### config.mk
export PLATFORM = asap7
export DESIGN_NAME = sipo_deser_flat
export DESIGN_NICKNAME = d
export VERILOG_FILES = /design/src/rtl/sipo_deser_if.sv /design/src/rtl/sipo_deser.sv /design/src/flat_wrapper.sv
export SDC_FILE = /design/constraint.sdc
export NUM_CORES = 1
export LEC_CHECK = 0
export BUFFER_PORTS_ARGS = -buffer_cell BUFx2_ASAP7_75t_R
export CAP_MARGIN = 20
export CORE_MARGIN = 1
export CORE_UTILIZATION = 50
export CORNER = TC
export DETAILED_ROUTE_END_ITERATION = 12
export PLACE_DENSITY = 0.73
export SLEW_MARGIN = 20
export SYNTH_ARGS = -nofsm -noshare
export SYNTH_HDL_FRONTEND = slang
export SYNTH_SLANG_ARGS = --single-unit
### constraint.sdc
# times in ps, capacitances in fF
create_clock -name clk -period 212 [get_ports clk]
set_input_delay 31.8 -clock clk [delete_from_list [all_inputs] [get_ports clk]]
set_output_delay 31.8 -clock clk [all_outputs]
set_load 5 [all_outputs]
### src/rtl/sipo_deser_if.sv
// Serial input / parallel output handshake bundle for sipo_deser.
// The slave modport is the deserializer side; master is the stream source and word consumer.
interface sipo_deser_if #(
    parameter int WIDTH = 7
);
    logic             si;
    logic             si_valid;
    logic [WIDTH-1:0] o;
    logic             o_valid;
    logic             o_ready;
    logic             busy;
    logic             overrun;
    logic             perr;

    modport master (
        output si, si_valid, o_ready,
        input  o, o_valid, busy, overrun, perr
    );

    modport slave (
        input  si, si_valid, o_ready,
        output o, o_valid, busy, overrun, perr
    );
endinterface

### src/rtl/sipo_deser.sv
// Serial-in parallel-out deserializer with a one-word valid/ready output buffer.
// Optional even parity per word is enabled with the macro SIPO_DESER_PARITY_EN.
module sipo_deser #(
    parameter int WIDTH     = 7,
    parameter bit MSB_FIRST = 1'b1
) (
    input logic         clk,
    input logic         rst,
    sipo_deser_if.slave bus
);

`ifdef SIPO_DESER_PARITY_EN
    localparam int N = WIDTH + 1;
`else
    localparam int N = WIDTH;
`endif
    localparam int CNT_W = $clog2(N + 1);

    typedef enum logic {IDLE, SHIFT} state_t;

    state_t           state_q, state_d;
    logic [CNT_W-1:0] cnt_q, cnt_d;
    logic [WIDTH-1:0] shf_q, shf_d;
    logic [WIDTH-1:0] o_q, o_d;
    logic [WIDTH-1:0] word_d;
    logic             o_valid_q, o_valid_d;
    logic             busy_q;
    logic             overrun_q, overrun_d;
    logic             last;
    logic             slot_free;
`ifdef SIPO_DESER_PARITY_EN
    logic             par_q, par_d;
    logic             perr_q, perr_d;
`endif

    function automatic logic [WIDTH-1:0] shift_in(input logic [WIDTH-1:0] w, input logic b);
        if (MSB_FIRST) return {w[WIDTH-2:0], b};
        else           return {b, w[WIDTH-1:1]};
    endfunction

    assign last      = bus.si_valid && (cnt_q == CNT_W'(N - 1));
    assign slot_free = !o_valid_q || bus.o_ready;

    // With parity the final bit is the parity bit, so the word is already complete in the shifter.
`ifdef SIPO_DESER_PARITY_EN
    assign word_d = shf_q;
`else
    assign word_d = shift_in(shf_q, bus.si);
`endif

    always_comb begin
        state_d   = state_q;
        cnt_d     = cnt_q;
        shf_d     = shf_q;
        o_d       = o_q;
        o_valid_d = o_valid_q;
        overrun_d = 1'b0;
`ifdef SIPO_DESER_PARITY_EN
        par_d     = par_q;
        perr_d    = perr_q;
`endif
        case (state_q)
            IDLE: begin
                if (bus.si_valid) begin
                    state_d = SHIFT;
                    cnt_d   = CNT_W'(1);
                    shf_d   = shift_in(shf_q, bus.si);
`ifdef SIPO_DESER_PARITY_EN
                    par_d   = bus.si;
`endif
                end
            end
            SHIFT: begin
                if (last) begin
                    state_d = IDLE;
                    cnt_d   = '0;
                    shf_d   = '0;
`ifdef SIPO_DESER_PARITY_EN
                    par_d   = 1'b0;
`endif
                end else if (bus.si_valid) begin
                    cnt_d = cnt_q + CNT_W'(1);
                    shf_d = shift_in(shf_q, bus.si);
`ifdef SIPO_DESER_PARITY_EN
                    par_d = par_q ^ bus.si;
`endif
                end
            end
            default: begin
                state_d = IDLE;
                cnt_d   = '0;
            end
        endcase

        if (o_valid_q && bus.o_ready) o_valid_d = 1'b0;
        // A completed word either takes the free slot or is dropped with an overrun pulse.
        if (last) begin
            if (slot_free) begin
                o_d       = word_d;
                o_valid_d = 1'b1;
`ifdef SIPO_DESER_PARITY_EN
                perr_d    = par_q ^ bus.si;
`endif
            end else begin
                overrun_d = 1'b1;
            end
        end
    end

    always_ff @(posedge clk or posedge rst) begin
        if (rst) begin
            state_q   <= IDLE;
            cnt_q     <= '0;
            shf_q     <= '0;
            o_q       <= '0;
            o_valid_q <= 1'b0;
            busy_q    <= 1'b0;
            overrun_q <= 1'b0;
`ifdef SIPO_DESER_PARITY_EN
            par_q     <= 1'b0;
            perr_q    <= 1'b0;
`endif
        end else begin
            state_q   <= state_d;
            cnt_q     <= cnt_d;
            shf_q     <= shf_d;
            o_q       <= o_d;
            o_valid_q <= o_valid_d;
            busy_q    <= (cnt_d != '0);
            overrun_q <= overrun_d;
`ifdef SIPO_DESER_PARITY_EN
            par_q     <= par_d;
            perr_q    <= perr_d;
`endif
        end
    end

    assign bus.o       = o_q;
    assign bus.o_valid = o_valid_q;
    assign bus.busy    = busy_q;
    assign bus.overrun = overrun_q;
`ifdef SIPO_DESER_PARITY_EN
    assign bus.perr    = perr_q;
`else
    assign bus.perr    = 1'b0;
`endif

endmodule

### src/flat_wrapper.sv
// flat-port wrapper written by rule: the top's interface ports become plain ports
module sipo_deser_flat 
#(
    parameter int WIDTH     = 7,
    parameter bit MSB_FIRST = 1'b1
)
  (clk, rst, bus_si, bus_si_valid, bus_o_ready, bus_o, bus_o_valid, bus_busy, bus_overrun, bus_perr);
  sipo_deser_if #(.WIDTH(WIDTH)) bus_i ();
  input logic clk;
  input logic rst;
  input wire logic [$bits(bus_i.si)-1:0] bus_si;
  input wire logic [$bits(bus_i.si_valid)-1:0] bus_si_valid;
  input wire logic [$bits(bus_i.o_ready)-1:0] bus_o_ready;
  output wire logic [$bits(bus_i.o)-1:0] bus_o;
  output wire logic [$bits(bus_i.o_valid)-1:0] bus_o_valid;
  output wire logic [$bits(bus_i.busy)-1:0] bus_busy;
  output wire logic [$bits(bus_i.overrun)-1:0] bus_overrun;
  output wire logic [$bits(bus_i.perr)-1:0] bus_perr;
  assign bus_i.si = bus_si;
  assign bus_i.si_valid = bus_si_valid;
  assign bus_i.o_ready = bus_o_ready;
  assign bus_o = bus_i.o;
  assign bus_o_valid = bus_i.o_valid;
  assign bus_busy = bus_i.busy;
  assign bus_overrun = bus_i.overrun;
  assign bus_perr = bus_i.perr;
  sipo_deser #(.WIDTH(WIDTH), .MSB_FIRST(MSB_FIRST)) u_core (.clk(clk), .rst(rst), .bus(bus_i));
endmodule
# Word-level counts from Yosys, hierarchy flattened
# Cells that the tools add are included.
dict set report op_classes {
  n_mux 15
  n_eq_ne 1
  n_reduce_logical 6
  addsub 1
  bitwise 1
}
# cell count
set ops {}
lappend ops {{$mux 7} 2}
lappend ops {{$pmux 7 s2} 1}
lappend ops {{$mux 3} 3}
lappend ops {{$mux 1} 7}
lappend ops {{$pmux 3 s2} 1}
lappend ops {{$add 3x1->3 const B} 1}
lappend ops {{$eq 3x3->1 const B} 1}
lappend ops {{$reduce_bool 3->1} 1}
lappend ops {{$logic_and 1x1->1} 2}
lappend ops {{$pmux 1 s2} 1}
lappend ops {{$reduce_and 2->1} 1}
lappend ops {{$logic_not 1->1} 1}
lappend ops {{$logic_or 1x1->1} 1}
lappend ops {{$not 1->1} 1}
dict set report word_totals {
  word_cells 31
  output_inout_bits 11
  ff_bits 21
}

# Longest topological paths before layout
# Gate-level depths: netlist of run 1.
dict set report logic_depth {
  word_depth 5
  ltp_mapped 4
  mapped_depth_nobuf 3
}

# Worst setup path after synthesis of run 1
# No wires, ideal clock.
dict set report synth_timing {
  path_kind {reg2reg}
  from {register u_core.o_valid_q (netlist: u_core.bus.o_valid)}
  to {register u_core.o_q[0] (netlist: u_core.bus.o[0])}
  setup_slack_ps 22.0
  arrival_ps 166.4
  required_ps 188.5
  path_buffers 1
  setup_time_ps 23.5
  stages_incl_launch_ff 5
  path_cell_list {DFFASRHQNx1 > NOR2x1 > OR5x1 > BUFx3 > AOI21x1}
}
dict set report synth_between {
  elab_chain_len 3
}
# element line_no
set synth_lines {}
lappend synth_lines {{start, declared} sipo_deser.sv:26} ;# logic o_valid_q, o_valid_d;
lappend synth_lines {{start signal, assigned} sipo_deser.sv:128} ;# o_valid_q <= o_valid_d;
lappend synth_lines {{$logic_not 1->1} sipo_deser.sv:42} ;# assign slot_free = !o_valid_q || bus.o_ready;
lappend synth_lines {{$logic_or 1x1->1} sipo_deser.sv:42}
lappend synth_lines {{$reduce_and 2->1 (no line)} --}
lappend synth_lines {{end signal, assigned} sipo_deser.sv:115} ;# o_q <= '0;
lappend synth_lines {{end signal, assigned} sipo_deser.sv:127} ;# o_q <= o_d;
lappend synth_lines {{end, declared} sipo_deser.sv:24} ;# logic [WIDTH-1:0] o_q, o_d;
# Every way passes these cells.
# A chain may end at the register's enable or synchronous reset.

# Worst setup path in the final report of run 1
dict set report layout_timing {
  from {register u_core.o_valid_q (netlist: u_core.bus.o_valid)}
  to {register u_core.o_q[3] (netlist: u_core.bus.o[3])}
}
# Same word-level chain as after synthesis.

==> flow_metrics.tcl, run 1 <==
set metrics [dict create \
    status "finished, final reports clean" \
    final-seq-area_um2 7.582 \
    yosysSeqAreaShare_pct 55.32 \
    path_cells "NOR2x1 -> OR5x2 -> AOI21x1" \
    io_buffers 14 \
    maxSlewHeadroom_pct 46.71 \
    hold_buffers 0 \
    worstRegToRegCells 3 \
    vdd_ir_drop_max_v 0.009694 \
    start_util_pct 51.53 \
    hold_class "in2reg" \
    htreeDepth 1 \
    crit_type "reg2reg" \
    core.rowCount 19 \
    setup_viol 0 \
    cp.depth 3 \
    antennaDiodeCount 0 \
    fin_ws_ps 6.807 \
    reg2reg_to "u_core.bus.o[3]" \
    crit_required_ps 240 \
    startpoint_type "register" \
    ant_nets 0 \
    rrSetupSlack_ps 7 \
    totalWireLength_um 225 \
    tightest_slew_ps 170.5 \
    die_x_um 7.235 \
    netlist_area_um2 13.71 \
    total_power_mw 0.4246 \
    fin_crit_sh_pct 96.79 \
    dp_slack_ps 2.094 \
    syn_inst 94 \
    nFillCells 144 \
    nets 137 \
    syn_to_final_growth_pct 25.00 \
    viasPerCell 5.787 \
    hold_viol 0 \
    final_max_slew_viol_count 0 \
    reg2reg_from "u_core.bus.o_valid" \
    ys_warn_count 1 \
    overflow 0 \
    final_cell_mix "DFFASRHQNx1 (20), TIEHIx1 (20), INVx1 (19)" \
    grt_pass1_vias 879 \
    first_pass_iters 2 \
    clockRootBuffer "BUFx2" \
    cellLeakagePower_nw 10.95 \
    rsz0062_at_grt "no" \
    cts_made_buffers 3 \
    drive_above_1_share_pct 27.48 \
    die_h_um 7.235 \
    cpMaxStageDelayCell "OR5x2" \
    crit_fanout 7 \
    routedWlPerCell_um 1.331 \
    io_pins 16 \
    critPathBufInv 0 \
    place_congestion 0.4683 \
    drt-initial-drc-count 30 \
    critPathLaunch "u_core.bus.o_valid" \
    core_area_um2 26.59 \
    dieArea_um2 52.35 \
    cts_tree "done" \
    drc 0 \
    clk_pin_slew_ps 33 \
    multi_input_area_um2 4.782 \
    cp_slowest_stage_delay_ps 76 \
    grt.total_usage_pct 5.467 \
    cts_sinks 20 \
    power_density_nw_per_um2 24780 \
    endpoint "u_core.bus.o[3]" \
    critPathTopFamily "simple AND/OR/NAND/NOR gates" \
    avgSynthCellArea_um2 0.1458 \
    hpwl_um 168.8 \
    finalSetupTns_ps 0 \
    maxCapViolations 0 \
    vias 978 \
    grt_pass1_wl_um 368 \
    fmax_ghz 4.873 \
    skew_ps 3.219 \
    grt_max_degree 21 \
    insertion_delay_ps 46 \
    period_minus_slack_ps 205.2 \
    ys_ff_latch 20 \
    clockBufferDepth 2 \
    yosysUniqueCellTypes 19 \
    crit_arrival_ps 234 \
    setup.worst_path.end_class "register" \
]
-- power breakdown --
part | internal [mW] | switching (mW)
Clock | 0.0304 | 0.0336
Combinational | 0.0703 | 0.0949
Sequential | 0.162 | 0.0335
Total | 0.263 | 0.162
-- metal layers --
metal | vias to the layer above | routed length [um] | part of all wire [%] | track usage, %
M1 | 363 | - | - | -
M2 | 551 | 85 | 38 | 12.42
M3 | 49 | 114 | 51 | 10.43
M4 | 15 | 15 | 6.7 | 1.868
M5 | 0 | 8 | 3.6 | 2.326
M6 | 0 | 0 | 0 | 0
M7 | - | 0 | 0 | 0
-- sequential cells by signal (all words and copies together) (netlist names) --
signal	count
u_core.bus.o	7
u_core.shf_q	6
u_core.cnt_q	3
u_core.bus.overrun	1
u_core.bus.busy	1
u_core.bus.o_valid	1
u_core.state_q	1
-- synth_stat cells --
cell	number	share of area [%]
OA211x2	7	6.0
AND3x1	3	1.9
TIELOx1	1	0.32
AND5x1	1	0.85
OR5x1	2	1.7
INVx1	19	6.1
NAND2x1	6	3.8
BUFx2	4	2.1
AND4x1	8	6.0
INVx2	1	0.43
OR2x2	1	0.64
NOR2x1	3	1.9
BUFx3	1	0.64
DFFASRHQNx1	20	55
AO21x1	5	3.2
AND2x2	2	1.3
AOI21x1	8	6.8
OA21x2	1	0.74
TIEHIx1	1	0.32
-- logic make-up after synthesis --
logic type / count (synthesis) / synth area share [%]
AOI/OAI and AO/OA: 21 / 16.70
buffers and inverters: 25 / 9.255
and+or+nand+nor: 26 / 18.09
other: 2 / 0.6383
DFF: 20 / 55.32
-- final cells by class --
type | count | share of cell area [%]
sequential | 20 | 44.26
multi-input combinational | 47 | 27.91
timing repair buffer | 19 | 8.511
tap | 38 | 6.468
tie | 21 | 5.362
inverter | 20 | 5.191
clock buffer | 4 | 2.298
-- worst min-delay path by stage --
stage	cells after the start	start	to	slack [ps]
global placement	1	u_core.bus.o[6]	u_core.bus.o[6]	58
CTS	3	bus_o_ready	u_core.bus.overrun	11
finish	3	bus_o_ready	u_core.bus.overrun	13
detailed placement	1	u_core.bus.o[2]	u_core.bus.o[2]	59
global route	2	bus_si	u_core.shf_q[0]	11
floorplan	2	bus_o_ready	u_core.bus.overrun	47
-- worst min-delay path, stage by stage --
cell	delay [ps]
BUFx2	15
NOR2x1	14
AND3x1	18
-- per-stage QoR --
step	std cells	utilization, %	hold WS, ps	area (um^2)
after detailed placement	165	62.88	58.77	16.72
after CTS	169	64.36	11.50	17.12
after floorplan	113	-	46.86	14.54
after global routing	169	64.42	11.21	17.13
after global placement	165	62.88	58.24	16.72
final	169	64.42	12.61	17.13
-- what timing repair did --
item | 4_1_cts | 5_1_grt
setup endpoints to repair | 0 | 7
setup buffers | 0 | 0
gates resized for setup | 0 | 1
endpoints found under the hold margin | 0 | 0
(Power assumes the default switching activity.)
==> inputs of run 2 (changes only) <==
--- a/config.mk
+++ b/config.mk
@@ -5,13 +5,14 @@
 export SDC_FILE = /design/constraint.sdc
 export NUM_CORES = 1
 export LEC_CHECK = 0
+export ABC_CLOCK_PERIOD_IN_PS = 212
 export BUFFER_PORTS_ARGS = -buffer_cell BUFx2_ASAP7_75t_R
 export CAP_MARGIN = 20
 export CORE_MARGIN = 1
 export CORE_UTILIZATION = 50
 export CORNER = TC
 export DETAILED_ROUTE_END_ITERATION = 12
-export PLACE_DENSITY = 0.73
+export PLACE_DENSITY_LB_ADDON = 0.12
 export SLEW_MARGIN = 20
 export SYNTH_ARGS = -nofsm -noshare
 export SYNTH_HDL_FRONTEND = slang
==> flow_metrics.tcl, run 2 (synthesis results as in run 1) <==
set metrics [dict create \
    power_density_nw_per_um2 24700 \
    finalSetupTns_ps 0 \
    core_area_um2 26.59 \
    routed-wl-m3_um 105 \
    die_x_um 7.235 \
    drc 0 \
    crit_required_ps 240 \
    setup.worst_path.end_class "register" \
    cts_tree "done" \
    rrSetupSlack_ps 7 \
    ant_nets 0 \
    nets 137 \
    cts_sinks 20 \
    path_cells "NOR2x1 -> OR5x2 -> AOI21x1" \
    final_cell_mix "DFFASRHQNx1 (20), TIEHIx1 (20), INVx1 (19)" \
    final_max_slew_viol_count 0 \
    die_h_um 7.235 \
    tightest_slew_ps 161.8 \
    highest_layer "M5" \
    hold_class "in2reg" \
    period_minus_slack_ps 205.5 \
    grt.total_usage_pct 5.427 \
    totalWireLength_um 211 \
    htreeDepth 1 \
    grt_max_degree 21 \
    startpoint_type "register" \
    io_pins 16 \
    fin_crit_sh_pct 96.92 \
    hpwl_um 162 \
    nFillCells 147 \
    io_buffers 14 \
    start_util_pct 51.53 \
    final_util_pct 64.42 \
    worstRegToRegCells 3 \
    grt_pass1_wl_um 363 \
    reg2reg_from "u_core.bus.o_valid" \
    critPathLaunch "u_core.bus.o_valid" \
    clk_pin_slew_ps 32 \
    endpoint "u_core.bus.o[3]" \
    fmax_ghz 4.867 \
    critPathBufInv 0 \
    wl_m2_um 79 \
    antennaDiodeCount 0 \
    skew_ps 4.178 \
    final-seq-area_um2 7.582 \
    cpMaxStageDelayCell "OR5x2" \
    multi_input_area_um2 4.782 \
    drive_above_1_share_pct 27.48 \
    rsz0062_at_grt "no" \
    setup_viol 0 \
    grt_pass1_vias 813 \
    place_congestion 0.4674 \
    vdd_ir_drop_max_v 0.01115 \
    clockRootBuffer "BUFx2" \
    insertion_delay_ps 46 \
    viasPerCell 5.290 \
    hold_ws_ps 12.25 \
    largest_reg_flops 7 \
    crit_arrival_ps 233 \
    vias 894 \
    core.rowCount 19 \
    overflow 0 \
    clockBufferDepth 2 \
    cellLeakagePower_nw 10.95 \
    dr_wl_m4_um 17 \
    maxSlewHeadroom_pct 49.43 \
    dieArea_um2 52.35 \
    drt-initial-drc-count 32 \
    cts_made_buffers 3 \
    crit_type "reg2reg" \
    maxCapViolations 0 \
    routedWlPerCell_um 1.249 \
    reg2reg_to "u_core.bus.o[3]" \
    total_power_mw 0.4231 \
    first_pass_iters 3 \
    cp.depth 3 \
    critPathTopFamily "simple AND/OR/NAND/NOR gates" \
    crit_fanout 7 \
    status "finished, final reports clean" \
    syn_to_final_growth_pct 25.00 \
    cp_slowest_stage_delay_ps 76 \
    hold_viol 0 \
]
==> run 2: cell counts in the layout (fill, tap and decap cells not counted) <==
No cell type changed its count.
==> run 2: how the worst min path moves through the flow <==
stage | end | start | cells past startpoint
after detailed placement | u_core.bus.o[1] | u_core.bus.o[1] | 1
after global placement | u_core.bus.o[6] | u_core.bus.o[6] | 1
after global routing | u_core.shf_q[0] | bus_si | 2
after floorplan | u_core.bus.overrun | bus_o_ready | 2
after CTS | u_core.bus.overrun | bus_o_ready | 3
final | u_core.bus.overrun | bus_o_ready | 3
==> run 2: repair_timing <==
item	4_1_cts	5_1_grt
setup buffers	0	0
resized for setup	0	1
endpoints found under the setup margin	0	7
hold endpoints to repair	0	0
hold buffers	0	0
==> run 2: through the flow <==
stage          std cells  setup WS, ps  instance area [um^2]
2_1_floorplan        113         22.02                 14.54
3_3_place_gp         165         6.874                 16.72
3_5_place_dp         165        0.9776                 16.72
4_1_cts              169        0.2142                 17.12
5_1_grt              169        0.4348                 17.13
6_report             169         6.534                 17.13
==> run 2: final cells by class <==
class	instances	area share, %
tie cells	21	5.362
repair buffers	19	8.511
well taps	38	6.468
inverters	20	5.191
flip-flops and latches	20	44.26
multi-input cells	47	27.91
clock buffers	4	2.298
==> run 2: power by group <==
group	leakage, nW	internal [mW]	total (mW)	switching (mW)
clock	0.443	0.0304	0.0632	0.0328
sequential	3.74	0.162	0.195	0.0333
combinational	6.77	0.0703	0.165	0.0944
total	11.0	0.263	0.423	0.160
==> run 2: per-layer routing <==
layer | vias up | GRT usage, %
M1 | 363 | -
M2 | 478 | 12.16
M3 | 43 | 10.37
M4 | 10 | 1.787
M5 | 0 | 2.575
M6 | 0 | 0
M7 | - | 0
==> run 2: worst register-to-register path: stages, from the launching register on <==
cell         delay [ps]
DFFASRHQNx1          71
NOR2x1               21
OR5x2                76
AOI21x1              20
==> inputs of run 3 (changes only) <==
--- a/config.mk
+++ b/config.mk
@@ -13,7 +13,9 @@
 export CORNER = TC
 export DETAILED_ROUTE_END_ITERATION = 12
 export PLACE_DENSITY_LB_ADDON = 0.12
+export REMOVE_ABC_BUFFERS = 1
 export SLEW_MARGIN = 20
 export SYNTH_ARGS = -nofsm -noshare
 export SYNTH_HDL_FRONTEND = slang
 export SYNTH_SLANG_ARGS = --single-unit
+export TNS_END_PERCENT = 20
==> flow_metrics.tcl, run 3 (synthesis results as in run 1) <==
set metrics [dict create \
    status "finished, final reports clean" \
    io_pins 16 \
    hold_class "in2reg" \
    totalWireLength_um 217 \
    drt-initial-drc-count 27 \
    placed_cells 165 \
    cts_setup_buffers 0 \
    power_density_nw_per_um2 24190 \
    crit_type "reg2reg" \
    dp_slack_ps 3.591 \
    clockRootBuffer "BUFx2" \
    clockBufferDepth 2 \
    hold_viol 0 \
    overflow 0 \
    routedWlPerCell_um 1.284 \
    crit_fanout 7 \
    antennaDiodeCount 0 \
    largest_reg_flops 7 \
    clk_pin_slew_ps 35 \
    insertion_delay_ps 47 \
    hold_buffers 0 \
    vdd_ir_drop_max_v 0.008702 \
    cp_slowest_stage_delay_ps 76 \
    drc 0 \
    finalSetupTns_ps 0 \
    place_congestion 0.4731 \
    final_cell_mix "DFFASRHQNx1 (20), TIEHIx1 (20), INVx1 (19)" \
    grt_max_degree 21 \
    setup_viol 0 \
    post_cts_resized 0 \
    cts_made_buffers 3 \
    core.rowCount 19 \
    crit_required_ps 241 \
    start_util_pct 51.53 \
    hpwl_um 164.1 \
    syn_to_final_growth_pct 24.26 \
    fin_crit_sh_pct 96.02 \
    final_util_pct 64.04 \
    rsz0062_at_grt "no" \
    vias 915 \
    startpoint_type "register" \
    final_max_slew_viol_count 0 \
    post_layout_nonfiller_instances 169 \
    cpMaxStageDelayCell "OR5x2" \
    grt_pass1_wl_um 372 \
    grt.total_usage_pct 5.609 \
    dieArea_um2 52.35 \
    ant_nets 0 \
    die_h_um 7.235 \
    nets 137 \
    cellLeakagePower_nw 10.79 \
    setup.worst_path.end_class "register" \
    htreeDepth 1 \
    skew_ps 3.780 \
    path_cells "NOR2x1 -> OR5x2 -> AOI21x1" \
    die_x_um 7.235 \
    maxCapViolations 0 \
    maxSlewHeadroom_pct 47.40 \
    grt_pass1_vias 870 \
    fin_ws_ps 8.432 \
    fmax_ghz 4.912 \
    core_area_um2 26.59 \
    first_pass_iters 3 \
    cts_sinks 20 \
    period_minus_slack_ps 203.6 \
    cts_tree "done" \
    tightest_slew_ps 168.3 \
    crit_arrival_ps 233 \
    io_buffers 14 \
    total_power_mw 0.4119 \
    viasPerCell 5.414 \
    drive_above_1_share_pct 27.48 \
]
run 3: changes by cell type in the layout (fill, tap and decap cells not counted):
cell   change
BUFx8      -1
INVx3      +1
run 3: final timing paths:
kind / slack [ps] / start / cells past startpoint / to
max in group asynchronous: 160 / rst / 2 / u_core.bus.o_valid
min: 10 / bus_o_ready / 3 / u_core.bus.overrun
max: 8 / u_core.bus.o_valid / 3 / u_core.bus.o[3]
min in group asynchronous: 17 / rst / 2 / u_core.bus.busy
min reg2reg: 56 / u_core.bus.o[4] / 1 / u_core.bus.o[4]
max reg2reg: 8 / u_core.bus.o_valid / 3 / u_core.bus.o[3]
run 3: layer usage:
metal,GRT usage (%),vias up,routed length (um)
M1,-,363,-
M2,12.35,501,84
M3,10.86,39,107
M4,1.868,12,16
M5,2.658,0,10
M6,0,0,0
M7,0,-,0
run 3: per-stage QoR:
step                hold slack (ps)  instance area, um^2
global route                  9.200                17.03
global placement              58.18                16.72
floorplan                     42.37                14.16
CTS                           10.25                17.01
detailed placement            58.41                16.72
finish                        10.14                17.03
run 3: layout make-up:
class	count	area, um^2
fillers	149	9.564
flip-flops and latches	20	7.582
multi-input cells	47	4.782
repair buffers	19	1.458
well taps	38	1.108
tie cells	21	0.9185
inverters	20	0.8894
clock buffers	3	0.2187
clock inverters	1	0.07290
run 3: where the power goes:
part | internal [mW] | switching [mW]
Sequential | 0.162 | 0.0333
Combinational | 0.0703 | 0.0944
Clock | 0.0167 | 0.0354
run 3: critical path, delay by kind of cell (launching register included):
family          cells  cell delay [ps]
compound gates      1               18
flops               1               70
simple gates        2               96
